[config.mk]
export PLATFORM = asap7
export DESIGN_NAME = wb_mtimer
export DESIGN_NICKNAME = d
export VERILOG_FILES = /design/src/rtl/wb_mtimer_pkg.sv /design/src/rtl/wb_slave_regif.sv /design/src/rtl/wb_mtimer.sv
export SDC_FILE = /design/constraint.sdc
export NUM_CORES = 1
export LEC_CHECK = 0
export BUFFER_PORTS_ARGS = -buffer_cell BUFx2_ASAP7_75t_R
export CAP_MARGIN = 30
export CORE_UTILIZATION = 55
export CORNER = BC
export DETAILED_ROUTE_END_ITERATION = 10
export PLACE_DENSITY_LB_ADDON = 0.12
export SYNTH_ARGS = -nofsm -noshare
export SYNTH_HDL_FRONTEND = slang
export SYNTH_SLANG_ARGS = --single-unit
export TNS_END_PERCENT = 5
[constraint.sdc]
# times in ps, capacitances in fF
create_clock -name clk_i -period 760 [get_ports clk_i]
set_input_delay 76 -clock clk_i [delete_from_list [all_inputs] [get_ports clk_i]]
set_output_delay 76 -clock clk_i [all_outputs]
set_load 5 [all_outputs]
[src/rtl/wb_mtimer_pkg.sv]
// Shared definitions for the RISC-V machine timer: register offsets,
// control register layout and reset constants.
package wb_mtimer_pkg;

  // Word offsets decoded from wb_adr_i[4:2]
  localparam logic [2:0] MTIMER_MTIME_LO    = 3'd0;
  localparam logic [2:0] MTIMER_MTIME_HI    = 3'd1;
  localparam logic [2:0] MTIMER_MTIMECMP_LO = 3'd2;
  localparam logic [2:0] MTIMER_MTIMECMP_HI = 3'd3;
  localparam logic [2:0] MTIMER_CTRL        = 3'd4;

  // CTRL register: div at bits [15:8], en at bit 0
  typedef struct packed {
    logic [7:0] div;
    logic       en;
  } mtimer_ctrl_t;

  // mtimecmp starts at all-ones so the interrupt stays quiet out of reset
  localparam logic [63:0] MTIMECMP_RST = 64'hFFFF_FFFF_FFFF_FFFF;

  // Byte-lane merge: bits under wmask take wdata, the rest keep old
  function automatic logic [31:0] merge_word(input logic [31:0] old,
                                             input logic [31:0] wdata,
                                             input logic [31:0] wmask);
    return (old & ~wmask) | (wdata & wmask);
  endfunction

  // Bus view of the control register
  function automatic logic [31:0] ctrl_to_word(input mtimer_ctrl_t c);
    return {16'h0000, c.div, 7'h00, c.en};
  endfunction

endpackage

[src/rtl/wb_slave_regif.sv]
// Generic Wishbone B4 pipelined slave front end: never stalls, acks every
// accepted request one cycle later, and presents a simple register strobe
// interface with a bit-level write mask derived from the byte selects.
module wb_slave_regif (
  input  logic        clk,
  input  logic        rst,
  input  logic        cyc,
  input  logic        stb,
  input  logic        we,
  input  logic [31:0] adr,
  input  logic [3:0]  sel,
  input  logic [31:0] bus_wdata,
  output logic [31:0] bus_rdata,
  output logic        ack,
  output logic        stall,
  output logic        reg_we,
  output logic        reg_re,
  output logic [2:0]  reg_idx,
  output logic [31:0] reg_wdata,
  output logic [31:0] reg_wmask,
  input  logic [31:0] reg_rdata
);

  logic        accept;
  logic        ack_q;
  logic [31:0] rdata_q;
  logic        unused_adr;

  assign unused_adr = ^{adr[31:5], adr[1:0]};

  // Request decode: a strobe inside an active cycle is taken immediately
  always_comb begin
    accept    = cyc & stb;
    reg_we    = accept & we;
    reg_re    = accept & ~we;
    reg_idx   = adr[4:2];
    reg_wdata = bus_wdata;
    reg_wmask = {{8{sel[3]}}, {8{sel[2]}}, {8{sel[1]}}, {8{sel[0]}}};
  end

  // Ack and read data are registered one cycle after acceptance
  always_ff @(posedge clk or posedge rst) begin
    if (rst) begin
      ack_q   <= 1'b0;
      rdata_q <= '0;
    end else begin
      ack_q <= accept;
      if (accept) rdata_q <= reg_rdata;
    end
  end

  // Dropping cyc in the ack cycle aborts the transfer, so the ack is gated
  always_comb begin
    ack       = ack_q & cyc;
    bus_rdata = rdata_q;
    stall     = 1'b0;
  end

endmodule

[src/rtl/wb_mtimer.sv]
// RISC-V machine timer behind a Wishbone pipelined slave: 64-bit mtime with
// a programmable prescaler, 64-bit mtimecmp and a level timer interrupt.
module wb_mtimer
  import wb_mtimer_pkg::*;
#(
  parameter logic [7:0] RST_DIV = 8'd0,
  parameter logic       RST_EN  = 1'b0
) (
  input  logic        clk_i,
  input  logic        rst_i,
  input  logic        wb_cyc_i,
  input  logic        wb_stb_i,
  input  logic        wb_we_i,
  input  logic [31:0] wb_adr_i,
  input  logic [3:0]  wb_sel_i,
  input  logic [31:0] wb_dat_i,
  output logic [31:0] wb_dat_o,
  output logic        wb_ack_o,
  output logic        wb_stall_o,
  output logic        irq_timer_o
);

  logic         reg_we;
  logic         reg_re;
  logic [2:0]   reg_idx;
  logic [31:0]  reg_wdata;
  logic [31:0]  reg_wmask;
  logic [31:0]  reg_rdata;

  logic [63:0]  mtime;
  logic [63:0]  mtimecmp;
  mtimer_ctrl_t ctrl;
  logic [7:0]   cnt;
  logic         irq;

  logic         wr_mtime_lo;
  logic         wr_mtime_hi;
  logic         wr_cmp_lo;
  logic         wr_cmp_hi;
  logic         wr_ctrl;
  logic         tick;

  wb_slave_regif u_regif (
    .clk       (clk_i),
    .rst       (rst_i),
    .cyc       (wb_cyc_i),
    .stb       (wb_stb_i),
    .we        (wb_we_i),
    .adr       (wb_adr_i),
    .sel       (wb_sel_i),
    .bus_wdata (wb_dat_i),
    .bus_rdata (wb_dat_o),
    .ack       (wb_ack_o),
    .stall     (wb_stall_o),
    .reg_we    (reg_we),
    .reg_re    (reg_re),
    .reg_idx   (reg_idx),
    .reg_wdata (reg_wdata),
    .reg_wmask (reg_wmask),
    .reg_rdata (reg_rdata)
  );

  // Write strobes per register and the prescaler tick
  always_comb begin
    wr_mtime_lo = reg_we && (reg_idx == MTIMER_MTIME_LO);
    wr_mtime_hi = reg_we && (reg_idx == MTIMER_MTIME_HI);
    wr_cmp_lo   = reg_we && (reg_idx == MTIMER_MTIMECMP_LO);
    wr_cmp_hi   = reg_we && (reg_idx == MTIMER_MTIMECMP_HI);
    wr_ctrl     = reg_we && (reg_idx == MTIMER_CTRL);
    tick        = ctrl.en && (cnt == ctrl.div);
  end

  // Read mux: values are sampled before any update at the closing edge
  always_comb begin
    reg_rdata = '0;
    if (reg_re) begin
      case (reg_idx)
        MTIMER_MTIME_LO:    reg_rdata = mtime[31:0];
        MTIMER_MTIME_HI:    reg_rdata = mtime[63:32];
        MTIMER_MTIMECMP_LO: reg_rdata = mtimecmp[31:0];
        MTIMER_MTIMECMP_HI: reg_rdata = mtimecmp[63:32];
        MTIMER_CTRL:        reg_rdata = ctrl_to_word(ctrl);
        default:            reg_rdata = '0;
      endcase
    end
  end

  // Control register with per-byte merge of en (byte 0) and div (byte 1)
  always_ff @(posedge clk_i or posedge rst_i) begin
    if (rst_i) begin
      ctrl.en  <= RST_EN;
      ctrl.div <= RST_DIV;
    end else if (wr_ctrl) begin
      ctrl.en  <= reg_wmask[0] ? reg_wdata[0] : ctrl.en;
      ctrl.div <= (ctrl.div & ~reg_wmask[15:8]) | (reg_wdata[15:8] & reg_wmask[15:8]);
    end
  end

  // Prescaler counter: restarts on any CTRL write, wraps at div
  always_ff @(posedge clk_i or posedge rst_i) begin
    if (rst_i) begin
      cnt <= '0;
    end else if (wr_ctrl) begin
      cnt <= '0;
    end else if (ctrl.en) begin
      cnt <= tick ? '0 : cnt + 8'd1;
    end
  end

  // mtime: a bus write to either half suppresses that cycle's increment,
  // so the untouched half holds and no carry crosses into it
  always_ff @(posedge clk_i or posedge rst_i) begin
    if (rst_i) begin
      mtime <= '0;
    end else if (wr_mtime_lo || wr_mtime_hi) begin
      if (wr_mtime_lo) mtime[31:0]  <= merge_word(mtime[31:0], reg_wdata, reg_wmask);
      if (wr_mtime_hi) mtime[63:32] <= merge_word(mtime[63:32], reg_wdata, reg_wmask);
    end else if (tick) begin
      mtime <= mtime + 64'd1;
    end
  end

  // mtimecmp halves, byte-merged
  always_ff @(posedge clk_i or posedge rst_i) begin
    if (rst_i) begin
      mtimecmp <= MTIMECMP_RST;
    end else begin
      if (wr_cmp_lo) mtimecmp[31:0]  <= merge_word(mtimecmp[31:0], reg_wdata, reg_wmask);
      if (wr_cmp_hi) mtimecmp[63:32] <= merge_word(mtimecmp[63:32], reg_wdata, reg_wmask);
    end
  end

  // Registered level interrupt, independent of the enable
  always_ff @(posedge clk_i or posedge rst_i) begin
    if (rst_i) irq <= 1'b0;
    else       irq <= (mtime >= mtimecmp);
  end

  assign irq_timer_o = irq;

endmodule

---- Yosys cells after proc, flatten, opt, wreduce, memory -nomap -nowiden ----
Index checks and enable logic that the tools add are counted.
cells by class
  add/subtract/negate cells ............... 2
  bitwise gates (word level) .............. 19
  equality and inequality tests ........... 7
  muxes and demuxes ....................... 9
  reduce and logical (&&, ||, !) cells .... 13
  $lt $le $gt $ge ......................... 1
operators by type and width
  operator                                              number
  AND 32 bit                                            5
  one-hot mux 32 bit (5 select lines)                   1
  two-way mux 64 bit                                    2
  bitwise OR 32 bit                                     4
  two-way mux 32 bit                                    3
  adder 64 x 1 -> 64 bit (second input constant)        1
  greater-or-equal comparator 64 bit                    1
  inverter 32 bit                                       1
  two-way mux 8 bit                                     3
  AND 8 bit                                             2
  adder 8 x 1 -> 8 bit (second input constant)          1
  equality test 8 bit                                   1
  inverter 8 bit                                        1
  bitwise OR 8 bit                                      1
  equality test 3 x 2 -> 1 bit (second input constant)  2
  logical AND 1 bit                                     6
  AND reduction 2 bit                                   3
  AND 1 bit                                             4
  inequality test 2 bit (second input constant)         2
  nonzero test 2 bit                                    2
  equality test 3 x 1 -> 1 bit (second input constant)  1
  equality test 3 bit (second input constant)           1
  logical NOT 3 bit                                     1
  logical OR 1 bit                                      1
  inverter 1 bit                                        1
word-level totals
  input bits .............................. 73
  register bits after elaboration ......... 179

---- Depth between registers and ports, before layout ----
Gate-level depths: netlist of the first run.
  word-level depth ........................ 6
  mapped depth ............................ 11
  depth with buffers taken out ............ 8

---- Modules after synthesis ----
From an unflattened synthesis of the first run, not the netlist that was laid out.
second synthesis, totals
  cell total of the unflattened synthesis .. 1610
  area, all modules ....................... 200.388 um^2
modules (own cells, without submodules)
  module          cells an instance  instances  sequential area each (um^2)  area an instance (um^2)
  wb_mtimer       1398               1          55.346                       173.983
  wb_slave_regif  212                1          12.510                       26.404

---- Worst setup path after synthesis of the first run ----
No wires, ideal clock.
  kind .................................... input to register
  start ................................... input wb_cyc_i
  end ..................................... register mtime[25]
  stages on the path ...................... 10
  setup time .............................. 15.5 ps
  data arrival time ....................... 266.5 ps
  path buffers ............................ 3
  slack ................................... 478.0 ps
  cells stage by stage .................... AND2x2 > BUFx4f > NAND2x1 > OR3x1 > BUFx2 > BUFx2 > OAI21x1 > AOI21x1 > AO21x1 > AOI22x1
between the ends
  longest elaborated chain between the ends .. 6
  elaborated cells between the ends (all ways) .. 9
RTL lines
  element                                                                       RTL line                          source
  start: declaration                                                            wb_mtimer.sv:11                   input logic wb_cyc_i,
  AND 1 bit (*)                                                                 wb_slave_regif.sv:33              accept = cyc & stb;
  AND 1 bit (*)                                                                 wb_slave_regif.sv:34              reg_we = accept & we;
  logical AND 1 bit (on tied branches)                                          wb_mtimer.sv:65, wb_mtimer.sv:66
  logical OR 1 bit                                                              wb_mtimer.sv:115                  end else if (wr_mtime_lo || wr_mtime_hi) begin
  inequality test 2 bit (no line) / nonzero test 2 bit (equally long branches)  n/a
  AND reduction 2 bit (no line)                                                 n/a
  end signal: assignment                                                        wb_mtimer.sv:116                  if (wr_mtime_lo) mtime[31:0] <= merge_word(mtime[31:0], reg_wdata, reg_wmask);
  end signal: assignment                                                        wb_mtimer.sv:119                  mtime <= mtime + 64'd1;
  end: declaration                                                              wb_mtimer.sv:30                   logic [63:0] mtime;
Mark *: on every way between the ends. The rest lies on a longest branch, timed or not.
A chain may end at the register's enable or synchronous reset.

---- Final worst setup path of the first run ----
  start ................................... input wb_cyc_i
  end ..................................... register mtime[39]
The elaborated chain is that of the path after synthesis.

==> results of run 1 <==
## stage by stage
stage | cell area, um^2 | instances | hold slack (ps) | power [mW]
2_1_floorplan | 182 | 1413 | 36.9 | 0.568
3_3_place_gp | 186 | 1551 | 37.9 | 0.601
3_5_place_dp | 187 | 1552 | 38.3 | 0.604
4_1_cts | 192 | 1584 | 19.2 | 0.909
5_1_grt | 192 | 1585 | 18.4 | 0.932
6_report | 192 | 1585 | 21.7 | 0.910
## worst reg2reg max path, stage by stage (launching register included)
cell,delay (ps)
DFFASRHQNx1,58
XOR2x2,28
OR4x1,26
OR4x1,45
AOI21x1,51
OAI21x1,39
AO21x1,23
AO32x1,21
INVx1,7
## cell families after synthesis
| family | Yosys count | share of synthesized area |
|---|---|---|
| AO/OA/AOI/OAI | 497 | 0.334 |
| AND/OR/NAND/NOR | 289 | 0.157 |
| buffers and inverters | 209 | 0.0668 |
| flip-flops | 179 | 0.389 |
| XOR/XNOR | 48 | 0.0442 |
| adder cells (fa/ha/maj) | 11 | 0.00828 |
| other | 2 | 0.000502 |
## per-layer routing
| layer | GRT usage | vias to the layer above | wire [um] |
|---|---|---|---|
| M1 | - | 4716 | - |
| M2 | 0.322 | 7651 | 1540 |
| M3 | 0.265 | 1102 | 2090 |
| M4 | 0.0376 | 97 | 572 |
| M5 | 0.0267 | 0 | 83 |
| M6 | 0 | 0 | 0 |
| M7 | 0 | - | 0 |
## final cells by class
type                       instances  share of cell area
timing repair buffer              85              0.0353
inverter                         134              0.0307
tie                              180              0.0410
clock inverter                    10             0.00440
multi-input combinational        845               0.493
clock buffer                      22              0.0225
sequential                       179               0.353
tap                              130              0.0197
## flip-flops by register name (all words and copies together), names as in the netlist
| signal | flops |
|---|---|
| cnt | 8 |
| u_regif.ack_q | 1 |
| mtime | 64 |
| u_regif.bus_rdata | 32 |
| ctrl | 9 |
| mtimecmp | 64 |
| irq_timer_o | 1 |
## Yosys cell counts (all sizes together)
master,count,area share
AO22,40,0.030
OA222,11,0.011
OR5,10,0.0067
OR3,45,0.023
AOI221,2,0.0023
OA22,58,0.049
AO221,12,0.010
AOI22,14,0.012
NAND2,110,0.056
XOR2,12,0.011
OR4,21,0.012
AND5,5,0.0043
OA21,116,0.068
MAJ,11,0.0083
OAI22,11,0.0092
NOR3,7,0.0079
DFFASRHQN,179,0.39
AOI21,16,0.011
AND2,27,0.014
AND3,16,0.0087
OA221,5,0.0067
TIEHI,1,0.00025
AO32,38,0.025
AOI211,1,0.0010
NOR2,28,0.014
OR2,11,0.0055
INV,134,0.034
XNOR2,36,0.033
OA211,18,0.012
BUF,75,0.033
AO222,3,0.0030
TIELO,1,0.00025
AND4,9,0.0053
AO21,104,0.052
OAI21,48,0.032
## power by group
group / total [mW] / switching, mW / internal, mW
clock: 0.309 / 0.143 / 0.166
sequential: 0.386 / 0.0606 / 0.325
combinational: 0.215 / 0.0989 / 0.116
## worst paths after layout
check                                                        from                                 to  cells after the start
worst max-delay path                                     wb_cyc_i              mtime[39]$_DFFE_PP0P_                      9
worst min-delay path                                        rst_i              mtime[47]$_DFFE_PP0P_                      2
worst max register to register                 cnt[0]$_DFFE_PP0P_              mtime[14]$_DFFE_PP0P_                      8
worst min register to register  u_regif.bus_rdata[30]$_DFFE_PP0P_  u_regif.bus_rdata[30]$_DFFE_PP0P_                      1
max in group asynchronous                                   rst_i            mtimecmp[8]$_DFFE_PP1P_                      3
min in group clk_i                                   wb_dat_i[17]           mtimecmp[17]$_DFFE_PP1P_                      2
## layout by cell type, fill, tap and decap left out, types with 41 or more instances in the layout
cell | synthesis | final
AO21x1 | 103 | 103
BUFx2 | 63 | 78
DFFASRHQNx1 | 179 | 179
INVx1 | 134 | 133
NAND2x1 | 109 | 109
OA21x2 | 116 | 116
OA22x2 | 58 | 58
OAI21x1 | 48 | 48
OR3x1 | 42 | 41
TIEHIx1 | 1 | 179
==> results.tsv, run 1 <==
metric	value	unit
status	finished, final reports clean	
cp_max_fo	45	
period_share	0.580	
cts_setup_buffers	0	
num_vias	13600	
rsz0062_at_grt	false	
hold_viol	0	
clock_path_buffers	2	
crit_path_start_kind	input port	
slew_viol_final	0	
dieArea	392	um^2
finalCriticalPeriod	441	ps
drc	0	
multi_input_area	94.7	um^2
critPathSlowestCell	OR3x2	
detail_route.wl_per_cell	2.70	um
crit_family	simple AND/OR/NAND/NOR gates	
cts_resized	0	
synth_seq_area_share	0.389	
syn-instance-count	1235	
path_buf_inv	2	
max_stage_delay	76	ps
track_usage	0.133	
antenna_cells	0	
fin_ws	319	ps
gp_congestion	0.615	
yosys_warnings	1	
fin_tns_setup	0	ps
drive_above_1_share	0.300	
power.density	4740	nW/um^2
synth_seq_cells	179	
syn_area	174	um^2
grt_first_pass_wirelength	6490	um
final_nets	1515	
ir_drop	2.04	mV
register_area	67.9	um^2
die_h	19.8	um
syn_to_final_growth	10.2	%
fp.dieW	19.8	um
drt-total-wl	4280	um
final_antenna_net_count	0	
required	806	ps
worst-r2r-setup-slack	448	ps
cts_buffers	17	
core_area	312	um^2
grt_max_degree	64	
crit_chain	BUFx2 -> AND2x2 -> NAND2x1 -> OR3x2 -> BUFx3 -> AOI21x1 -> OA21x2 -> OA21x2 -> OA21x2	
critPathMostFrequentCell	OA21x2	
synth_cell_types	45	
place_ws	261	ps
setup.worst_path.end_class	flip-flop	
fmax	2270	MHz
grt_pass1_vias	11800	
drtIter0Drc	434	
slew_headroom	0.450	
cts_tree	done	
root_buffer	BUFx4	
worstPathArrival	487	ps
clk_pin_slew	16	ps
start_util	0.559	
fin_skew	5.21	ps
h-tree-depth	4	
numPortBuffers	77	
min_path_type	in -> async	
syn_avg_cell_area	0.141	um^2
grt-ovfl-total	0	
clock-sinks	179	
drtPass1Iterations	4	
ctsHoldBuffers	0	
utilization	0.616	
tightest_slew	176	ps
p_leak	102	nW
clock_latency	66	ps
top_level_ports	108	
max_cap_viol_count	0	
vias_per_cell	8.56	
path_class	in -> reg	
dpl.hpwl	3080	um
num_rows	65	
setup_viol	0	
n_fill_cell	1710	
Note: power is estimated with default switching activity, not from simulation.
==> inputs of run 2 (changes only) <==
==> constraint.sdc (replaced) <==
# times in ps, capacitances in fF
create_clock -name clk_i -period 420 [get_ports clk_i]
set_input_delay 42 -clock clk_i [delete_from_list [all_inputs] [get_ports clk_i]]
set_output_delay 42 -clock clk_i [all_outputs]
set_load 5 [all_outputs]
==> run 2 against run 1 <==
Sequential cell count did not move. Clock skew rose by 0.12 ps. Die area unchanged. Utilization up 0.84 points. Critical endpoint is now mtime[14]$_DFFE_PP0P_.
==> results.tsv, run 2 (synthesized netlist as in run 1, its figures left out) <==
metric	value	unit	change
top_level_ports	108		unchanged
drive_above_1_share	0.317		+0.0169
utilization	0.625		+0.00842
place_ws	96.3	ps	-165 ps
crit_path_start_kind	flip-flop		
rsz0062_at_grt	false		
fin_skew	5.32	ps	+0.116 ps
num_vias	13500		-0.72%
status	finished, final reports clean		
h-tree-depth	4		unchanged
power.density	8530	nW/um^2	+80%
fin_tns_setup	0	ps	unchanged
dieArea	392	um^2	unchanged
drtIter0Drc	380		-12%
placedCellCount	1556		+0.26%
min_path_type	in -> reg		
slew_viol_final	0		unchanged
worstPathArrival	366	ps	-121 ps
ctsHoldBuffers	31		+31
start_util	0.559		unchanged
clock_latency	66	ps	about the same
num_rows	65		unchanged
worst-r2r-setup-slack	103	ps	-345 ps
setup.worst_path.end_class	flip-flop		
tightest_slew	200	ps	+24.2 ps
grt_max_degree	67		+4.7%
final_nets	1551		+2.4%
track_usage	0.132		-0.000755
hold_viol	0		unchanged
cts_setup_buffers	0		unchanged
max_cap_viol_count	0		unchanged
drt-total-wl	4250	um	-0.86%
clock-sinks	179		unchanged
fmax	3160	MHz	
numPortBuffers	77		unchanged
slew_headroom	0.374		-0.0757
cts_resized	0		unchanged
fp.dieW	19.8	um	unchanged
p_leak	103	nW	+1.6%
dr_wl_m3	2080	um	-0.57%
clock_path_buffers	2		unchanged
total_power	1.66	mW	+83%
antenna_cells	0		unchanged
drc	0		unchanged
grt-ovfl-total	0		unchanged
final_cell_mix	179 x DFFASRHQNx1, 179 x TIEHIx1, 133 x INVx1		
finalCriticalPeriod	317	ps	
path_class	reg -> reg		
dpl.hpwl	3060	um	-0.65%
grt_pass1_vias	11800		+0.12%
clk_pin_slew	15	ps	about the same
cts_buffers	17		unchanged
core_area	312	um^2	unchanged
m4WireLength	565	um	-1.2%
syn_to_final_growth	11.7	%	
setup_viol	0		unchanged
period_share	0.754		
cts_tree	done		
drtPass1Iterations	4		unchanged
final_antenna_net_count	0		unchanged
grt_first_pass_wirelength	6470	um	-0.25%
cp_max_fo	11		-76%
fin_cells	1621		+2.3%
detail_route.wl_per_cell	2.62	um	-3.1%
gp_congestion	0.604		-1.8%
root_buffer	BUFx4		
vias_per_cell	8.31		-2.9%
fin_ws	103	ps	-216 ps
required	470	ps	-337 ps
ir_drop	3.37	mV	+65%
drt-m2-wl	1540	um	about the same
die_h	19.8	um	unchanged
[run 2: cell types whose count changed in the layout (fill, tap and decap cells not counted), sizes merged]
cell / change
BUF: +40
INV: -4
[run 2: worst paths after layout]
check | to | cells after the start | from
worst min register to register | u_regif.bus_rdata[28]$_DFFE_PP0P_ | 1 | u_regif.bus_rdata[28]$_DFFE_PP0P_
worst min-delay path | mtimecmp[17]$_DFFE_PP1P_ | 3 | wb_dat_i[17]
worst max register to register | mtime[14]$_DFFE_PP0P_ | 8 | cnt[0]$_DFFE_PP0P_
worst max-delay path | mtime[14]$_DFFE_PP0P_ | 8 | cnt[0]$_DFFE_PP0P_
min in group asynchronous | mtime[29]$_DFFE_PP0P_ | 3 | rst_i
max in group asynchronous | mtimecmp[56]$_DFFE_PP1P_ | 4 | rst_i
[run 2: power breakdown]
group	internal, mW	switching (mW)
clock network	0.327	0.243
logic	0.213	0.181
registers	0.588	0.108
[run 2: critical path: stages, from the launching register on]
cell and delay [ps]:
DFFASRHQNx1 59, XOR2x2 28, OR4x1 25, OR4x1 44, AOI21x1 49, OAI21x1 35, AO21x1 22, AO32x1 21
INVx1 7
[run 2: metal layers]
layer / vias to the layer above / part of all wire / GRT usage
M7: - / 0 / 0
M6: 0 / 0 / 0
M5: 0 / 0.016 / 0.0220
M4: 69 / 0.13 / 0.0362
M3: 1006 / 0.49 / 0.264
M2: 7605 / 0.36 / 0.325
M1: 4789 / - / -
[run 2: final cells by class]
class	count	area (um^2)
clock buffers	26	4.87
inverters	134	5.90
repair buffers	121	9.21
tie cells	180	7.87
clock inverters	6	0.467
multi-input cells	845	94.7
flip-flops and latches	179	67.9
fillers	1728	117
well taps	130	3.79
[run 2: through the flow]
| stage | area (um^2) | hold slack (ps) |
|---|---|---|
| after detailed placement | 187 | 38.0 |
| final | 195 | 6.05 |
| after global routing | 195 | 1.98 |
| after CTS | 195 | 0.737 |
| after floorplan | 182 | 36.9 |
| after global placement | 187 | 37.9 |
==> inputs of run 3 (changes only) <==
--- a/config.mk
+++ b/config.mk
@@ -5,6 +5,7 @@
 export SDC_FILE = /design/constraint.sdc
 export NUM_CORES = 1
 export LEC_CHECK = 0
+export ABC_AREA = 1
 export BUFFER_PORTS_ARGS = -buffer_cell BUFx2_ASAP7_75t_R
 export CAP_MARGIN = 30
 export CORE_UTILIZATION = 55
==> constraint.sdc (replaced) <==
# times in ps, capacitances in fF
create_clock -name clk_i -period 280 [get_ports clk_i]
set_input_delay 28 -clock clk_i [delete_from_list [all_inputs] [get_ports clk_i]]
set_output_delay 28 -clock clk_i [all_outputs]
set_load 5 [all_outputs]
==> run 3 against run 2 <==
The run now ends with negative hold slack unresolved. Cell count up 25%. Register-to-register slack worse by 91 ps. Combinational power rose to 4.4 times the previous value. Power rose by 130%. Final area rose by 15%. Count of clock-buffer cells in the layout is 8 lower. Critical path type unchanged.
==> results.tsv, run 3 <==
metric	value	unit	change
ir_drop	6.27	mV	+86%
crit_chain	NOR2x1 -> NAND2x2 -> NOR2x1 -> NAND3x1 -> NOR2x1 -> NAND2x1 -> NOR2x1 -> XOR2x2 -> NAND2x1 -> AOI21x1		
reg2reg_from	mtime[2]$_DFFE_PP0P_		
synth_xor_area_frac	0.0385		-0.00564
vias_per_cell	7.60		-8.5%
clk_pin_slew	19	ps	+4 ps
grt_first_pass_wirelength	7560	um	+17%
r2r.worst_path.cells	10		+2
final_antenna_net_count	0		unchanged
crit_path_end	mtime[45]$_DFFE_PP0P_		
synth.most_common_cell	INVx1		
async_flop_share	1.00		unchanged
power.switching	1.64	mW	+210%
max_stage_delay	54	ps	-5 ps
fin_tns_setup	0	ps	unchanged
slew_headroom	0.471		+0.0969
holdWs	-0.330	ps	-6.38 ps
fin_skew	6.08	ps	+0.754 ps
synth_seq_cells	179		unchanged
syn_to_final_growth	14.1	%	
yosys_warnings	1		unchanged
path_class	reg -> reg		
drtIter0Drc	434		+14%
die_h	20.9	um	+5.4%
worstPathArrival	320	ps	-47 ps
path_buf_inv	0		-1
min_path_type	in -> reg		
cts_buffers	17		unchanged
place_area	211	um^2	+13%
rsz0062_at_grt	false		
cp_max_fo	5		-6
top_level_ports	108		unchanged
fp.dieW	20.9	um	+5.4%
setup.worst_path.end_class	flip-flop		
n_fill_cell	1958		+13%
p_leak	121	nW	+18%
num_vias	15400		+15%
yosysTopAreaCell	DFFASRHQNx1		
synth_top_area_share	0.346		-0.0431
syn_area	196	um^2	+12%
tightest_slew	169	ps	-31.0 ps
drtPass1Iterations	4		unchanged
detail_route.wl_per_cell	2.44	um	-6.9%
final_common_cell	INVx1		
synth_comb_area_leader	simple AND/OR/NAND/NOR gates		
grt_max_degree	39		-42%
ys.flop_type	DFFASRHQNx1		
r2r-end	mtime[45]$_DFFE_PP0P_		
numPortBuffers	77		unchanged
grt_pass1_vias	13800		+17%
intPower	2.26	mW	+100%
h-tree-depth	4		unchanged
grt-ovfl-total	0		unchanged
final_cell_mix	200 x INVx1, 179 x DFFASRHQNx1, 179 x TIEHIx1		
status	finished with violations		
final_nets	1953		+26%
core_area	351	um^2	+13%
critPathSlowestCell	DFFASRHQNx1		
setup_viol	0		unchanged
cts_resized	0		unchanged
required	332	ps	-138 ps
worst-r2r-setup-slack	12	ps	-91 ps
synth.top_cells.by_count	201 x INVx1, 179 x DFFASRHQNx1, 175 x NAND2x1		
clock_path_buffers	2		unchanged
synth-simple-area-share	0.285		+0.128
violations	negative hold slack		
synth_cell_types	42		-6.7%
synth-compound-area-share	0.228		-0.106
power.density	17400	nW/um^2	+100%
yosys-top-cells-area	DFFASRHQNx1 35%, NAND2x1 7.8%, NOR2x1 7.6%		
start_util	0.558		-0.000716
crit_path_start_kind	flip-flop		
synthAdderAreaFrac	0.0174		+0.00912
gp_congestion	0.630		+4.2%
seq_power_share	0.349		-0.071
antenna_cells	0		unchanged
drt-total-wl	4960	um	+17%
crit_path_start	mtime[2]$_DFFE_PP0P_		
clock_latency	68	ps	+2 ps
cts_setup_buffers	0		unchanged
cp_num_cells	10		+2
fmax	3730	MHz	+18%
postLayoutCellArea	224	um^2	+15%
drive_above_1_share	0.225		-0.0922
multi_input_area	111	um^2	+18%
dieArea	436	um^2	+11%
track_usage	0.139		+0.00715
sw_frac_of_total	0.420		+0.0996
p_clk_frac	0.210		-0.133
drc	0		unchanged
cts_tree	done		
hold_viol	1		+1
slew_viol_final	0		unchanged
clock-sinks	179		unchanged
register_area	67.9	um^2	unchanged
critPathMostFrequentCell	NOR2x1		
dpl.hpwl	3710	um	+21%
max_cap_viol_count	0		unchanged
combPwrFrac	0.441		+0.204
period_share	0.957		+0.203
root_buffer	BUFx4		
crit_family	simple AND/OR/NAND/NOR gates		
finalCriticalPeriod	268	ps	-48.8 ps
num_rows	69		+6.2%
synth_seq_area_share	0.346		-0.0431
ctsHoldBuffers	81		+160%
syn-instance-count	1555		+26%
syn_avg_cell_area	0.126	um^2	-11%
[run 3: cell count changes in the layout (fill, tap and decap cells not counted), moves of 45 or more]
cell | previous run | this run
AND3x1 | 15 | 103
AOI21x1 | 16 | 61
BUFx2 | 113 | 161
INVx1 | 133 | 200
NAND2x1 | 109 | 175
NOR2x1 | 28 | 170
OA21x2 | 116 | 31
OA22x2 | 58 | 0
OAI21x1 | 48 | 111
[run 3: area by class of cell]
cell class              instances  area share
clock buffers                  18      0.0158
tie cells                     180      0.0352
flip-flops and latches        179       0.303
well taps                     138      0.0180
inverters                     205      0.0406
multi-input cells            1077       0.498
clock inverters                14      0.0110
repair buffers                220      0.0777
[run 3: how the worst min path moves through the flow]
stage | endpoint | cells past startpoint | from
finish | mtime[34]$_DFFE_PP0P_ | 5 | wb_dat_i[2]
global route | mtimecmp[63]$_DFFE_PP1P_ | 4 | wb_dat_i[31]
CTS | mtimecmp[63]$_DFFE_PP1P_ | 4 | wb_dat_i[31]
detailed placement | u_regif.bus_rdata[17]$_DFFE_PP0P_ | 1 | u_regif.bus_rdata[17]$_DFFE_PP0P_
global placement | u_regif.bus_rdata[29]$_DFFE_PP0P_ | 1 | u_regif.bus_rdata[29]$_DFFE_PP0P_
floorplan | mtimecmp[50]$_DFFE_PP1P_ | 1 | wb_dat_i[18]
[run 3: cells by family after synthesis]
family | Yosys count
AO/OA/AOI/OAI | 414
XOR/XNOR | 47
adder cells (fa/ha/maj) | 26
buffers and inverters | 297
flip-flops | 179
other | 2
AND/OR/NAND/NOR | 590
[run 3: stage by stage]
step	power [mW]	hold WS, ps	cells	setup WS, ps	utilization
after floorplan	2.82	30.9	1733	32.3	-
after global placement	3.02	37.8	1915	9.33	0.602
after detailed placement	3.03	38.1	1915	10.0	0.602
after CTS	3.88	0.160	2028	14.3	0.636
after global routing	4.01	0.0682	2031	2.03	0.637
final	3.89	-0.330	2031	12.0	0.637
[run 3: power groups by stage]
stage	Clock [mW]	Combinational, mW	Sequential [mW]
detailed placement	0	1.66	1.37
floorplan	0	1.55	1.27
finish	0.817	1.72	1.36
CTS	0.820	1.70	1.36
global placement	0	1.64	1.37
global route	0.849	1.78	1.37
[run 3: worst min-delay path, stage by stage]
cell	delay (ps)
BUFx2	10
BUFx2	13
AND3x1	14
AOI21x1	8
OAI21x1	7
[run 3: layer usage]
metal	GRT usage	routed length [um]
M7	0.00130	5
M6	0.000145	0
M5	0.0255	102
M4	0.0375	645
M3	0.287	2460
M2	0.328	1740
